==> src/rtl/toggle_cover_pkg.sv <==
// Shared types and helpers for the toggle cover detector slice.
// Event numbering: each monitored bit owns two adjacent local events,
// rise first, then fall.
package toggle_cover_pkg;

  // Width of a global cover index; matches the longint of the cover hook.
  localparam int IDX_W = 64;

  // Transition direction, used as the low bit of a local event number.
  typedef enum logic {
    DIR_RISE = 1'b0,
    DIR_FALL = 1'b1
  } dir_e;

  // Local event number of bit b toggling in direction dir.
  function automatic int ev_local(input int b, input dir_e dir);
    return 2 * b + int'(dir);
  endfunction

endpackage

==> src/rtl/toggle_pri_enc.sv <==
// Lowest-set-bit encoder. It picks which pending cover event is reported
// next, so lower event numbers always drain first.
module toggle_pri_enc #(
  parameter int N  = 16,
  parameter int IW = (N > 1) ? $clog2(N) : 1
) (
  input  logic [N-1:0]  vec,
  output logic          found,
  output logic [IW-1:0] idx
);

  // Scan from the top down so that the last hit, the lowest set bit, wins.
  // NOTE: every always_comb output gets a default first, so no path through
  // the block leaves a value unassigned and no latch is inferred.
  always_comb begin
    found = 1'b0;
    idx   = '0;
    for (int i = N - 1; i >= 0; i--) begin
      if (vec[i]) begin
        found = 1'b1;
        idx   = IW'(i);
      end
    end
  end

endmodule

==> src/rtl/toggle_cover_detector.sv <==
// Toggle cover detector: watches a WIDTH-bit signal, records each rise and
// fall as a cover event, and streams new events as global cover indices
// over a valid/ready interface, lowest event first.
// Optional build macro COVER_REPORT_ALL_EN: report every detected toggle,
// not just the first occurrence of each event.
module toggle_cover_detector
  import toggle_cover_pkg::*;
#(
  parameter int WIDTH       = 8,
  parameter int COVER_BASE  = 0,
  parameter int COVER_TOTAL = 8065
) (
  input  logic                           clock,
  input  logic                           reset,
  input  logic                           enable,
  input  logic [WIDTH-1:0]               sig,
  output logic                           out_valid,
  input  logic                           out_ready,
  output logic [IDX_W-1:0]               out_index,
  output logic [$clog2(2*WIDTH+1)-1:0]   hit_count,
  output logic                           all_covered
);

  localparam int NEV  = 2 * WIDTH;
  localparam int EW   = (NEV > 1) ? $clog2(NEV) : 1;
  localparam int HC_W = $clog2(NEV + 1);

  // Refuse to build an instance whose events overrun the global cover space.
  if (COVER_BASE + NEV > COVER_TOTAL) begin : g_bad_cover_range
    $error("toggle_cover_detector: COVER_BASE + 2*WIDTH exceeds COVER_TOTAL");
  end

  logic [WIDTH-1:0] prev;
  logic             prev_valid;
  logic [NEV-1:0]   pending;
  logic [NEV-1:0]   covered;
  logic [EW-1:0]    out_local;

  logic [NEV-1:0]   det;
  logic [NEV-1:0]   set_vec;
  logic [NEV-1:0]   clr_mask;
  logic [NEV-1:0]   pending_nxt;
  logic [NEV-1:0]   covered_nxt;
  logic [HC_W-1:0]  hit_nxt;
  logic             held;
  logic             load;
  logic             pend_found;
  logic [EW-1:0]    pend_idx;

  function automatic logic [HC_W-1:0] popcount(input logic [NEV-1:0] v);
    logic [HC_W-1:0] n;
    n = '0;
    for (int i = 0; i < NEV; i++) n = n + HC_W'(v[i]);
    return n;
  endfunction

  // Edge detection against the previous sample; gated until a valid sample exists.
  always_comb begin
    det = '0;
    if (enable && prev_valid) begin
      for (int i = 0; i < WIDTH; i++) begin
        det[ev_local(i, DIR_RISE)] = ~prev[i] & sig[i];
        det[ev_local(i, DIR_FALL)] = prev[i] & ~sig[i];
      end
    end
  end

  // The output register is free to take a new event unless it is stalled.
  assign held = out_valid && !out_ready;
  assign load = !held;

`ifdef COVER_REPORT_ALL_EN
  logic [NEV-1:0] hold_mask;

  // A re-detected event already sitting stalled in the output folds into that report.
  always_comb begin
    hold_mask = '0;
    if (held) hold_mask[out_local] = 1'b1;
  end

  assign set_vec = det & ~hold_mask;
`else
  assign set_vec = det & ~covered;
`endif

  toggle_pri_enc #(
    .N  (NEV),
    .IW (EW)
  ) u_pri_enc (
    .vec   (pending),
    .found (pend_found),
    .idx   (pend_idx)
  );

  // Clear the event being moved into the output register.
  always_comb begin
    clr_mask = '0;
    if (load && pend_found) clr_mask[pend_idx] = 1'b1;
  end

  // A set arriving on the same bit as the clear keeps the bit pending.
  assign pending_nxt = (pending & ~clr_mask) | set_vec;
  assign covered_nxt = covered | det;
  assign hit_nxt     = popcount(covered_nxt);

  // Sample history, event bitmaps and counters.
  // NOTE: sequential state uses non-blocking assignments only, so every flop
  // sees the pre-edge values of the others regardless of statement order.
  always_ff @(posedge clock) begin
    // NOTE: the bitmaps are plain flops, not RAM, so they are cleared by reset
    // along with the rest; a reset must drop every queued event.
    if (reset) begin
      prev        <= '0;
      prev_valid  <= 1'b0;
      pending     <= '0;
      covered     <= '0;
      hit_count   <= '0;
      all_covered <= 1'b0;
    end else begin
      prev        <= sig;
      prev_valid  <= 1'b1;
      pending     <= pending_nxt;
      covered     <= covered_nxt;
      hit_count   <= hit_nxt;
      all_covered <= (hit_nxt == HC_W'(NEV));
    end
  end

  // Output register: loads the lowest pending event whenever it is not stalled.
  always_ff @(posedge clock) begin
    if (reset) begin
      out_valid <= 1'b0;
      out_local <= '0;
      out_index <= '0;
    end else if (load) begin
      out_valid <= pend_found;
      if (pend_found) begin
        out_local <= pend_idx;
        out_index <= IDX_W'(COVER_BASE) + IDX_W'(pend_idx);
      end
    end
  end

endmodule
==> config.mk <==
export PLATFORM = ihp-sg13g2
export DESIGN_NAME = toggle_cover_detector
export DESIGN_NICKNAME = d
export VERILOG_FILES = /design/src/rtl/toggle_cover_pkg.sv /design/src/rtl/toggle_pri_enc.sv /design/src/rtl/toggle_cover_detector.sv
export SDC_FILE = /design/constraint.sdc
export NUM_CORES = 1
export LEC_CHECK = 0
export BUFFER_PORTS_ARGS = -buffer_cell sg13g2_buf_2
export CAP_MARGIN = 20
export CORE_MARGIN = 20
export CORE_UTILIZATION = 55
export CTS_CLUSTER_DIAMETER = 30
export DETAILED_ROUTE_END_ITERATION = 8
export GPL_TIMING_DRIVEN = 0
export PLACE_DENSITY = 0.89
export SLEW_MARGIN = 20
export SYNTH_ARGS = -nofsm -noshare
export SYNTH_HDL_FRONTEND = slang
export SYNTH_SLANG_ARGS = --single-unit
==> constraint.sdc <==
create_clock -name clock -period 3.2 [get_ports clock]
set_clock_uncertainty 0.05 [all_clocks]
set_input_delay 0.64 -clock clock [delete_from_list [all_inputs] [get_ports clock]]
set_output_delay 0.64 -clock clock [all_outputs]
set_load 0.01 [all_outputs]
-- After elaboration in Yosys (flattened, before gate mapping)
Cells that the tools add are included.
- register bits after elaboration: 52
- bits of input ports: 12
- add/subtract/negate cells: 15
- magnitude comparators: 2
- eq/ne operators: 1
- multiplexer cells: 37
- bitwise operators: 39
- reduce and logical (&&, ||, !) cells: 7
- operators by type and width (operator ; count):
    $mux 4 ; 16
    $add 5x1->5 ; 11
    $and 16x16->16 ; 2
    $mux 16 ; 2
    $not 16->16 ; 2
    $or 16x16->16 ; 2
    $mux 1 ; 18
    $not 1->1 ; 17
    $and 1x1->1 ; 16
    $add 4x1->5 ; 1
    $eq 5x5->1 const B ; 1
    $lt 4x5->1 const B ; 1
    $add 3x1->4 ; 1
    $demux 1 s4 ; 1
    $ge 4x1->1 const B ; 1
    $logic_and 1x1->1 ; 4
    $add 2x1->3 ; 1
    $add 1x1->2 ; 1
    $logic_not 1->1 ; 2
    $reduce_and 2->1 ; 1

-- Logic depth before layout (Yosys ltp)
Gate-level depths: netlist (run 1).
- word-level depth: 24
- gate-level depth with buffers: 14
- depth with buffers taken out: 11

-- Modules after synthesis
From an unflattened synthesis (run 1), not the netlist that was laid out.
- cell total of the unflattened synthesis: 405
- area total of the unflattened synthesis: 5731.5 sq um
- modules (own cells, without submodules) (module ; instances ; cells each ; area an instance (sq um)):
    toggle_cover_detector ; 1 ; 370 ; 5388.6
    toggle_pri_enc ; 1 ; 35 ; 342.9

-- Worst setup path after synthesis (run 1)
No wires, ideal clock.
- path kind: input -> register
- start point: input enable
- end point: register hit_count[3]
- data arrival time: 2.266 ns
- data required time: 3.029 ns
- path slack: 0.763 ns
- stages: 12
- buffers on the path: 2
- cells stage by stage: and2_1 -> buf_4 -> buf_2 -> a21oi_2 -> xnor2_1 -> xnor2_1 -> xnor2_1 -> mux2_1 -> xor2_1 -> o21ai_1 -> a221oi_1 -> or3_1
- cells in the longest elaborated chain, start to end: 18
- ends and longest elaborated chain (what ; line ; RTL):
    from (decl) ; toggle_cover_detector.sv:15 ; input logic enable,
    $logic_and 1x1->1 * ; toggle_cover_detector.sv:60 ; if (enable && prev_valid) begin
    $mux 16 * ; toggle_cover_detector.sv:60 ;
    $or 16x16->16 * ; toggle_cover_detector.sv:103 ; assign covered_nxt = covered | det;
    $add 1x1->2 ; toggle_cover_detector.sv:53 ; for (int i = 0; i < NEV; i++) n = n + HC_W'(v[i]);
    $add 2x1->3 ; toggle_cover_detector.sv:53 ;
    $add 3x1->4 ; toggle_cover_detector.sv:53 ;
    $add 4x1->5 ; toggle_cover_detector.sv:53 ;
    $add 5x1->5 (10 in series) ; toggle_cover_detector.sv:53 ;
    $add 5x1->5 * ; toggle_cover_detector.sv:53 ;
    to (signal assigned) ; toggle_cover_detector.sv:124 ; hit_count <= hit_nxt;
    to (decl) ; toggle_cover_detector.sv:20 ; output logic [$clog2(2*WIDTH+1)-1:0] hit_count,
Mark *: on every way between the ends. The rest lies on a longest branch, timed or not.
A chain may end at the register's enable or synchronous reset.

-- Worst setup path in the final report (run 1)
Ends and elaborated chain as after synthesis.

==> results.py, run 1 <==
metrics = {
    "grt": {
        "first_global_vias": 2682,
        "grt_usage_pct": 7.71,
        "largest_net_degree_at_the_start_of_global_routing": 9,
        "grt-ovfl-total": 0,
        "antenna_found_initial": 0,
        "grt_pass1_wl_microns": 17400,
    },
    "clock_network": {
        "clock_tree_from_tritoncts": "built",
        "clkTransAtPathRegs_ns": 0.05,
        "post_cts.repair.setup_buffers": 0,
        "clock_tree.buffer_depth": 2,
        "count_of_h_tree_levels_built_during_cts": 3,
        "resized_gates_after_cts": 0,
        "numCtsBuffers": 9,
        "clock_net_sink_count": 51,
        "clk_latency_ns": 0.23,
        "cts-root-buf": "buf_4",
        "hold_buffers": 0,
    },
    "finish": {
        "post_route_cells_drive_above_1_share_pct": 6.81,
        "finish.net_count": 567,
        "num_antenna_cells": 0,
        "areaGrowthSynthToFinish_pct": 21.2,
        "fill_cells": 523,
        "seqCellArea_sq_mm": 0.00250,
        "post-route-cell-area_sq_mm": 0.00690,
        "multi_input_area_sq_mm": 0.00255,
    },
    "pwr": {
        "static_leak_nw": 215,
        "ir_drop_mv": 4.10,
        "cellPowerDensity_mw_per_mm2": 205,
    },
    "critical_path": {
        "setup.worst_path.class": "in2reg",
        "r2r-start": "prev_valid",
        "timing.reg2reg.worst_path_depth": 15,
        "crit_start": "enable",
        "critical_path_launch_point_type": "input pin",
        "critical_path.max_fanout": 8,
        "critPathArrivalTime_ns": 2.86,
        "worstPathRequired_ns": 3.27,
        "critical_path.endpoint_type": "flop",
    },
    "synth": {
        "synth.ff_latch_count": 51,
        "syn_inst": 405,
        "yosysSeqAreaShare_pct": 43.9,
        "synthesis.area_sq_mm": 0.00570,
        "yosys.area.top_type_share_pct": 43.9,
        "yosys_warnings": 1,
        "synth-main-ff-cell": "dfrbpq_1",
        "postSynthAreaPerCell_sq_um": 14.1,
        "synth.area.top_cells": "dfrbpq_1, buf_1, nor2_1, a21oi_1, xnor2_1",
        "synthMostInstantiatedCell": "buf_1",
        "synthTopCellsByCount": "buf_1, nor2_1, dfrbpq_1",
        "synth_largest_area_cell": "dfrbpq_1",
        "count_of_cell_types_in_the_netlist": 30,
    },
    "flow_run": {
        "max_cap_viol_count": 0,
    },
    "timing": {
        "finalMaxSlewViolations": 0,
        "setup_total_negative_slack_ns": 0,
        "unrepaired_setup_endpoints_after_global_routing": "false",
        "drv_fanout": 0,
        "final.period_utilization_pct": 87.2,
        "period_needed_ns": 2.79,
        "max-slew-margin-rel_pct": 84.2,
        "finalHoldViolations": 0,
        "setup_slack_ns": 0.410,
        "timing_worst_slew_pin_value_ns": 0.396,
        "max_freq_ghz": 0.358,
        "setup_viol": 0,
    },
    "floorplanning": {
        "tapCellCount": 0,
        "core.rowCount": 26,
        "fp.dieArea_sq_mm": 0.0201,
        "floorplan.io_pins": 83,
        "core_area_sq_mm": 0.00995,
        "floorplan.initialDensity_pct": 57.2,
        "chipWidth_microns": 142,
        "die-height_microns": 142,
    },
    "routing": {
        "remaining_drc_errors": 0,
        "post_drt_via_cell_ratio": 4.97,
        "via_count": 2772,
        "average_routed_wire_per_standard_cell_microns": 20.0,
        "finalWirelength_microns": 11100,
        "detailedRoute.firstPassIterationCount": 4,
        "antenna_violating_nets_post_route": 0,
        "drt_iter0_drc": 201,
    },
    "place": {
        "place_area_sq_mm": 0.00674,
        "placement.io_buffers": 22,
        "placement.setup.worst_slack_ns": 0.205,
        "hpwlAfterDp_microns": 9350,
        "routabilityCongestion": 0.526,
    },
    "hold_path": {
        "hold-path-cell-count": 2,
        "timing.hold.worst.class": "reg2reg",
        "min-delay-start": "out_index[2]",
    },
    "run_status": {
        "run_status": "complete, no violations",
    },
}
-- cell families (layout without fill, tap and decap cells) --
| logic type | Yosys count | count (layout) | share of synthesized area (%) |
|---|---|---|---|
| compound gates | 75 | 75 | 13.4 |
| buf+inv | 91 | 135 | 11.1 |
| simple gates | 160 | 160 | 24.6 |
| xor+xnor | 24 | 24 | 6.12 |
| mux | 2 | 2 | 0.637 |
| other cells | 2 | 111 | 0.255 |
| flops | 51 | 51 | 43.9 |
-- registers in the layout, summed over array words and instances (netlist names) --
| signal | cells |
|---|---|
| out_index | 4 |
| hit_count | 5 |
| out_valid | 1 |
| pending | 16 |
| prev | 8 |
| prev_valid | 1 |
| covered | 16 |
-- power by group --
group          switching, W  total [W]  internal, W
clock              0.000138   0.000246     0.000108
combinational      0.000150   0.000248    0.0000979
sequential        0.0000124   0.000919     0.000907
total              0.000300    0.00141      0.00111
-- path summary, 6_finish.rpt --
check | endpoint | slack, ns
min reg2reg | out_index[2] | 0.26
min | out_index[2] | 0.26
max | hit_count[3] | 0.41
max reg2reg | hit_count[3] | 0.67
-- critical path, cell delays in order --
cell and delay [ns]:
buf_2 0.07, and2_1 0.09, buf_4 0.11, buf_2 0.09, buf_1 0.18, a21oi_1 0.16, buf_1 0.13, buf_1 0.14
nor3_1 0.16, and2_1 0.14, a221oi_1 0.05, mux2_1 0.15, xor2_1 0.15, o21ai_1 0.28, a221oi_1 0.15, or3_1 0.17
-- layer usage --
layer / up-vias / global-route usage [%] / wire, microns
Metal5: - / 0 / 0
Metal4: 0 / 0 / 434
Metal3: 93 / 10.8 / 4360
Metal2: 1167 / 21.3 / 6340
Metal1: 1512 / - / -
-- through the flow --
step           instances  total power [W]  util (%)  hold WS, ns
3_5_place_dp         544          0.00117      67.8        0.245
3_3_place_gp         536          0.00116      67.2        0.232
5_1_grt              558          0.00147      69.3        0.274
6_report             558          0.00141      69.3        0.261
2_1_floorplan        514          0.00111         -        0.236
4_1_cts              558          0.00141      69.3        0.258
-- area by class of cell --
cell class / instances / area share, %
buffer: 71 / 7.60
clock buffer: 9 / 1.89
clock inverter: 5 / 0.394
inverter: 20 / 1.58
multi-input combinational: 261 / 36.9
sequential: 51 / 36.2
tie: 111 / 11.7
timing repair buffer: 30 / 3.73
-- layout by cell type, fill, tap and decap left out --
master | synthesis | final
mux2_1 | 2 | 2
tiehi | 1 | 51
a21oi_1 | 34 | 34
xnor2_1 | 18 | 18
nand2_1 | 21 | 21
o21ai_1 | 20 | 20
or2_1 | 5 | 5
a22oi_1 | 6 | 6
nand3b_1 | 10 | 10
buf_4 | 1 | 10
nor4_1 | 5 | 5
and3_1 | 4 | 4
a21oi_2 | 5 | 5
xor2_1 | 6 | 6
nor3_1 | 16 | 16
nor2_1 | 55 | 55
a21o_1 | 5 | 5
or3_1 | 3 | 3
dfrbpq_1 | 51 | 51
and2_1 | 10 | 10
buf_2 | 1 | 23
nor2b_1 | 17 | 17
inv_1 | 20 | 25
nand3_1 | 1 | 1
a221oi_1 | 5 | 5
and4_1 | 2 | 2
nand2b_1 | 10 | 10
tielo | 1 | 60
or4_1 | 1 | 1
buf_1 | 69 | 77
Note: power is estimated with default switching activity, not from simulation.
==> run 2: changes to the inputs <==
- SYNTH_HIERARCHICAL: not set -> 1
==> run 2 against run 1 <==
  * Maximum frequency is 5.5% higher
  * Core utilization is 0.13 points lower
  * Final area is 0.29% higher
  * Die area is 0.46% higher
  * Synthesized cell count stayed put
  * Cell count is 0.36% lower
  * Worst hold slack worse by 0.015 ns
  * Critical endpoint unchanged
==> results.py, run 2 <==
metrics = {
    "timing": {
        "unrepaired_setup_endpoints_after_global_routing": "false",
        "finalMaxSlewViolations": 0,
        "timing_worst_slew_pin_value_ns": 0.317,
        "setup_total_negative_slack_ns": 0,
        "period_needed_ns": 2.64,
        "max-slew-margin-rel_pct": 87.3,
        "final.period_utilization_pct": 82.6,
        "max_freq_ghz": 0.378,
        "finalHoldViolations": 0,
        "setup_viol": 0,
        "drv_fanout": 0,
    },
    "hold_path": {
        "timing.hold.worst.class": "reg2reg",
    },
    "synth": {
        "yosys_warnings": 4,
        "syn_inst": 405,
        "synthTopCellsByCount": "buf_1, nor2_1, dfrbpq_1",
        "synth.area.top_cells": "dfrbpq_1, buf_1, nor2_1, o21ai_1, a21oi_1",
        "synthMostInstantiatedCell": "buf_1",
        "synth-main-ff-cell": "dfrbpq_1",
        "synthesis.area_sq_mm": 0.00573,
        "combinational_family_with_the_most_area_after_synthesis": "simple AND/OR/NAND/NOR gates",
        "yosys-mux-area-fraction_pct": 0.950,
        "count_of_cell_types_in_the_netlist": 36,
        "yosysSeqAreaShare_pct": 43.6,
        "synth_xor_area_share_pct": 4.81,
        "yosys.area.top_type_share_pct": 43.6,
        "share_of_the_synthesized_area_in_compound_gates_ao_oa_aoi_oai_pct": 14.2,
        "synth.ff_latch_count": 51,
        "synthSimpleGateAreaFrac_pct": 25.3,
        "synth_largest_area_cell": "dfrbpq_1",
        "postSynthAreaPerCell_sq_um": 14.2,
    },
    "floorplanning": {
        "chipWidth_microns": 142,
        "tapCellCount": 0,
        "fp.dieArea_sq_mm": 0.0202,
        "die-height_microns": 142,
        "core_area_sq_mm": 0.0100,
        "floorplan.io_pins": 83,
        "core.rowCount": 26,
        "floorplan.initialDensity_pct": 57.3,
    },
    "clock_network": {
        "count_of_h_tree_levels_built_during_cts": 3,
        "clock_tree.buffer_depth": 2,
        "clk_latency_ns": 0.23,
        "cts-root-buf": "buf_4",
        "clock_net_sink_count": 51,
        "hold_buffers": 0,
        "clkTransAtPathRegs_ns": 0.05,
        "post_cts.repair.setup_buffers": 0,
        "resized_gates_after_cts": 0,
        "numCtsBuffers": 9,
        "clock_tree_from_tritoncts": "built",
    },
    "grt": {
        "grt_usage_pct": 7.83,
        "antenna_found_initial": 0,
        "first_global_vias": 2716,
        "largest_net_degree_at_the_start_of_global_routing": 9,
        "grt_pass1_wl_microns": 17400,
        "grt-ovfl-total": 0,
    },
    "finish": {
        "commonest_non_fill_non_tap_cell_in_the_layout": "buf_1",
        "reg_top3": "covered: 16 flops, pending: 16 flops, prev: 8 flops",
        "top_library_cells_by_usage_in_the_layout_fill_and_taps_aside": "buf_1, tielo, nor2_1",
        "num_antenna_cells": 0,
        "areaGrowthSynthToFinish_pct": 20.8,
        "post-route-cell-area_sq_mm": 0.00692,
        "post_route_cells_drive_above_1_share_pct": 9.17,
        "finish.net_count": 565,
    },
    "critical_path": {
        "crit_path_cell_trace": "buf_2 -> and2_2 -> buf_8 -> buf_8 -> buf_1 -> a21oi_2 -> xnor2_1 -> xnor2_1 -> nor3_2 -> mux2_1 -> nand4_1 -> xnor2_1 -> a21oi_2 -> mux2_1 -> nor2_1",
        "critPathArrivalTime_ns": 2.71,
        "worstPathRequired_ns": 3.27,
        "timing.critical_path.slowest_cell_delay_ns": 0.19,
        "critical_path.max_fanout": 8,
        "critical-path-top-delay-family": "XOR/XNOR gates",
        "critical_path_launch_point_type": "input pin",
        "r2r_setup_slack_ns": 0.80,
        "critical_path.endpoint_type": "flop",
        "crit_path_top_delay_cell": "xnor2_1",
        "setup.worst_path.class": "in2reg",
        "wp_buf_inv": 4,
        "critical-path-top-cell-by-count": "xnor2_1",
    },
    "pwr": {
        "ir_drop_mv": 1.89,
        "p_total_w": 0.00142,
        "static_leak_nw": 221,
        "cellPowerDensity_mw_per_mm2": 205,
    },
    "run_status": {
        "run_status": "complete, no violations",
    },
    "place": {
        "routabilityCongestion": 0.483,
        "place_area_sq_mm": 0.00676,
        "placement.io_buffers": 21,
        "hpwlAfterDp_microns": 9440,
    },
    "routing": {
        "finalWirelength_microns": 11200,
        "remaining_drc_errors": 0,
        "average_routed_wire_per_standard_cell_microns": 20.2,
        "post_drt_via_cell_ratio": 4.96,
        "drt_iter0_drc": 163,
        "detailedRoute.firstPassIterationCount": 4,
        "via_count": 2760,
        "antenna_violating_nets_post_route": 0,
    },
    "flow_run": {
        "max_cap_viol_count": 0,
    },
}
## run 2: cell types whose count changed after synthesis, moves of 3 or more
cell / before / now
nor4_2: 0 / 3
or2_1: 5 / 8
inv_1: 20 / 16
a221oi_1: 5 / 2
and3_1: 4 / 1
o21ai_1: 20 / 37
xnor2_1: 18 / 15
nor4_1: 5 / 2
nor3_1: 16 / 9
nand2b_1: 10 / 14
nand3_1: 1 / 6
a21o_1: 5 / 2
a21oi_1: 34 / 31
nor2_2: 0 / 3
## run 2: final cells by class
type / count / area [sq um]
inverter: 16 / 87.1
multi-input combinational: 267 / 2600
clock buffer: 9 / 131
timing repair buffer: 28 / 241
clock inverter: 5 / 27.2
sequential: 51 / 2500
fill: 506 / 3080
tie: 111 / 806
buffer: 69 / 533
## run 2: power by group
group	internal, W	switching, W	total [W]
Sequential	0.000905	0.0000125	0.000917
Combinational	0.0000970	0.000156	0.000253
Clock	0.000109	0.000142	0.000250
## run 2: logic make-up (layout without fill, tap and decap cells)
logic type,after synthesis,after routing
AO/OA/AOI/OAI,83,83
buffers and inverters,85,127
flip-flops,51,51
AND/OR/NAND/NOR,162,162
multiplexers,3,3
other,2,111
XOR/XNOR,19,19
## run 2: metal layers
| layer | part of all wire, % | routed length [microns] | global-route usage (%) |
|---|---|---|---|
| Metal2 | 60 | 6730 | 23.0 |
| Metal3 | 34 | 3850 | 9.84 |
| Metal4 | 5.7 | 638 | 0.211 |
| Metal5 | 0 | 0 | 0 |
## run 2: path summary, 6_finish.rpt
kind	depth (start not counted)	to	from
setup reg to reg	14	hit_count[3]	prev_valid
hold reg to reg	2	out_index[3]	out_index[3]
hold / removal	2	out_index[3]	out_index[3]
setup / recovery	15	hit_count[3]	enable
## run 2: tightest hold or removal path, cell delays in order, from the launching register on
cell and delay, ns:
dfrbpq_1 0.18, nand2_1 0.03, a21oi_1 0.05
## run 2: per-stage QoR
stage / hold slack (ns) / setup slack [ns] / utilization, % / instances
floorplan: 0.236 / 0.785 / - / 514
global placement: 0.235 / 0.500 / 67.1 / 535
detailed placement: 0.239 / 0.363 / 67.6 / 542
CTS: 0.252 / 0.582 / 69.2 / 556
global route: 0.273 / 0.417 / 69.2 / 556
finish: 0.246 / 0.556 / 69.2 / 556
==> run 3: changes to the inputs <==
- clock period: 3.2 -> 2.6 ns (I/O delays scaled with it)
==> run 3 against run 2 <==
  * Via count increased by 0.43%
  * Core utilization increased by 0.24 points
  * Register-to-register slack got worse by 0.47 ns
  * Clock power increased by 23%
  * Largest cell class unchanged
  * Combinational power increased by 25%
  * Setup slack got worse by 0.36 ns
  * Global-route usage unchanged
  * Sequential power increased by 23%
  * Wire length increased by 0.18%
==> results.py, run 3 (synthesized netlist as in run 2, its figures left out) <==
metrics = {
    "run_status": {
        "run_status": "complete, no violations",
    },
    "floorplanning": {
        "die-height_microns": 142,
        "floorplan.io_pins": 83,
        "tapCellCount": 0,
        "core_area_sq_mm": 0.0100,
        "core.rowCount": 26,
        "chipWidth_microns": 142,
        "fp.dieArea_sq_mm": 0.0202,
        "floorplan.initialDensity_pct": 57.3,
    },
    "pwr": {
        "clock_power_share_pct": 17.5,
        "power.switching_w": 0.000381,
        "pwr-share-seq_pct": 64.4,
        "internal-power_w": 0.00137,
        "ir_drop_mv": 2.39,
        "power.switching_fraction_pct": 21.7,
        "cellPowerDensity_mw_per_mm2": 252,
        "power.combinational.fraction_pct": 18.0,
        "p_total_w": 0.00175,
        "static_leak_nw": 220,
    },
    "timing": {
        "max_freq_ghz": 0.417,
        "timing_worst_slew_pin_value_ns": 0.300,
        "setup_total_negative_slack_ns": 0,
        "max-slew-margin-rel_pct": 88.0,
        "setup_slack_ns": 0.201,
        "drv_fanout": 0,
        "fin_worst_hold_slack_ns": 0.246,
        "finalMaxSlewViolations": 0,
        "finalHoldViolations": 0,
        "unrepaired_setup_endpoints_after_global_routing": "false",
        "final.period_utilization_pct": 92.3,
        "setup_viol": 0,
        "period_needed_ns": 2.40,
    },
    "routing": {
        "finalWirelength_microns": 11200,
        "antenna_violating_nets_post_route": 0,
        "remaining_drc_errors": 0,
        "via_count": 2772,
        "detailedRoute.firstPassIterationCount": 4,
        "average_routed_wire_per_standard_cell_microns": 20.1,
        "drt_iter0_drc": 166,
        "post_drt_via_cell_ratio": 4.96,
    },
    "clock_network": {
        "clkTransAtPathRegs_ns": 0.05,
        "clock_net_sink_count": 51,
        "clock_tree_from_tritoncts": "built",
        "cts-root-buf": "buf_4",
        "numCtsBuffers": 9,
        "hold_buffers": 0,
        "count_of_h_tree_levels_built_during_cts": 3,
        "clk_latency_ns": 0.23,
        "clock_tree.buffer_depth": 2,
    },
    "grt": {
        "antenna_found_initial": 0,
        "first_global_vias": 2716,
        "grt_usage_pct": 7.83,
        "grt_pass1_wl_microns": 17400,
        "grt-ovfl-total": 0,
        "largest_net_degree_at_the_start_of_global_routing": 9,
    },
    "flow_run": {
        "max_cap_viol_count": 0,
    },
    "finish": {
        "post_route_cells_drive_above_1_share_pct": 9.30,
        "reg_top3": "covered: 16 flops, pending: 16 flops, prev: 8 flops",
        "areaGrowthSynthToFinish_pct": 21.2,
        "commonest_non_fill_non_tap_cell_in_the_layout": "buf_1",
        "finish.net_count": 568,
        "top_library_cells_by_usage_in_the_layout_fill_and_taps_aside": "buf_1, tielo, nor2_1",
        "num_antenna_cells": 0,
        "fill_cells": 506,
        "final-instance-count-excl-fill": 559,
    },
    "critical_path": {
        "crit_path_top_delay_cell": "xnor2_1",
        "critical_path_launch_point_type": "input pin",
        "critical_path.endpoint_type": "flop",
        "worstPathRequired_ns": 2.67,
        "crit_path_cell_trace": "buf_2 -> and2_2 -> buf_8 -> buf_8 -> buf_2 -> a21oi_2 -> xnor2_1 -> xnor2_1 -> o21ai_1 -> mux2_1 -> nand4_1 -> xnor2_1 -> a21oi_2 -> mux2_1 -> nor2_1",
        "setup.worst_path.class": "in2reg",
        "critical-path-top-cell-by-count": "xnor2_1",
        "timing.critical_path.slowest_cell_delay_ns": 0.22,
        "critPathArrivalTime_ns": 2.47,
        "critical_path.max_fanout": 8,
    },
    "hold_path": {
        "timing.hold.worst.class": "reg2reg",
    },
    "place": {
        "dp.cells": 542,
        "placement.setup.worst_slack_ns": -0.117,
        "routabilityCongestion": 0.483,
        "hpwlAfterDp_microns": 9440,
        "placement.io_buffers": 21,
    },
}
## run 3: cell types whose count changed in the layout (fill, tap and decap cells not counted)
cell   before  now
buf_2      21   22
buf_1      74   76
## run 3: worst max-delay path, delay by kind of cell
kind	cells	cell delay [ns]
AO/OA/AOI/OAI	3	0.41
XOR/XNOR	3	0.56
buffers and inverters	4	0.36
multiplexers	2	0.35
AND/OR/NAND/NOR	3	0.27
## run 3: layout make-up
cell class	count	area (sq um)	area share [%]
timing repair buffer	31	265	3.81
sequential	51	2500	36.0
clock inverter	5	27.2	0.392
inverter	16	87.1	1.25
tie	111	806	11.6
buffer	69	533	7.68
multi-input combinational	267	2600	37.4
clock buffer	9	131	1.88
## run 3: final timing paths
path	from	to	slack, ns	depth (start not counted)
max	enable	hit_count[3]	0.20	15
min	out_index[3]	out_index[3]	0.25	2
max reg2reg	prev_valid	hit_count[3]	0.33	14
min reg2reg	out_index[3]	out_index[3]	0.25	2
## run 3: metal layers
layer / vias to the layer above / routed length [microns] / GRT usage, %
Metal1: 1520 / - / -
Metal2: 1158 / 6600 / 23.0
Metal3: 94 / 3890 / 9.84
Metal4: 0 / 749 / 0.211
Metal5: - / 0 / 0
## run 3: through the flow
step,util [%],area [sq um]
final,69.4,6950
after floorplan,-,6520
after global placement,67.1,6710
after global routing,69.4,6950
after detailed placement,67.6,6760
after CTS,69.2,6920
## run 3: power by group through the flow
stage	registers (W)	logic, W	clock network [W]
floorplan	0.00115	0.000225	0
global placement	0.00114	0.000286	0
detailed placement	0.00114	0.000300	0
CTS	0.00113	0.000302	0.000314
global route	0.00113	0.000355	0.000341
finish	0.00113	0.000316	0.000307
## run 3: timing repair
item / in CTS / in global routing
setup endpoints to repair: 0 / 3
resized for setup: 0 / 1
endpoints found under the hold margin: 0 / 0
setup buffers: 0 / 3
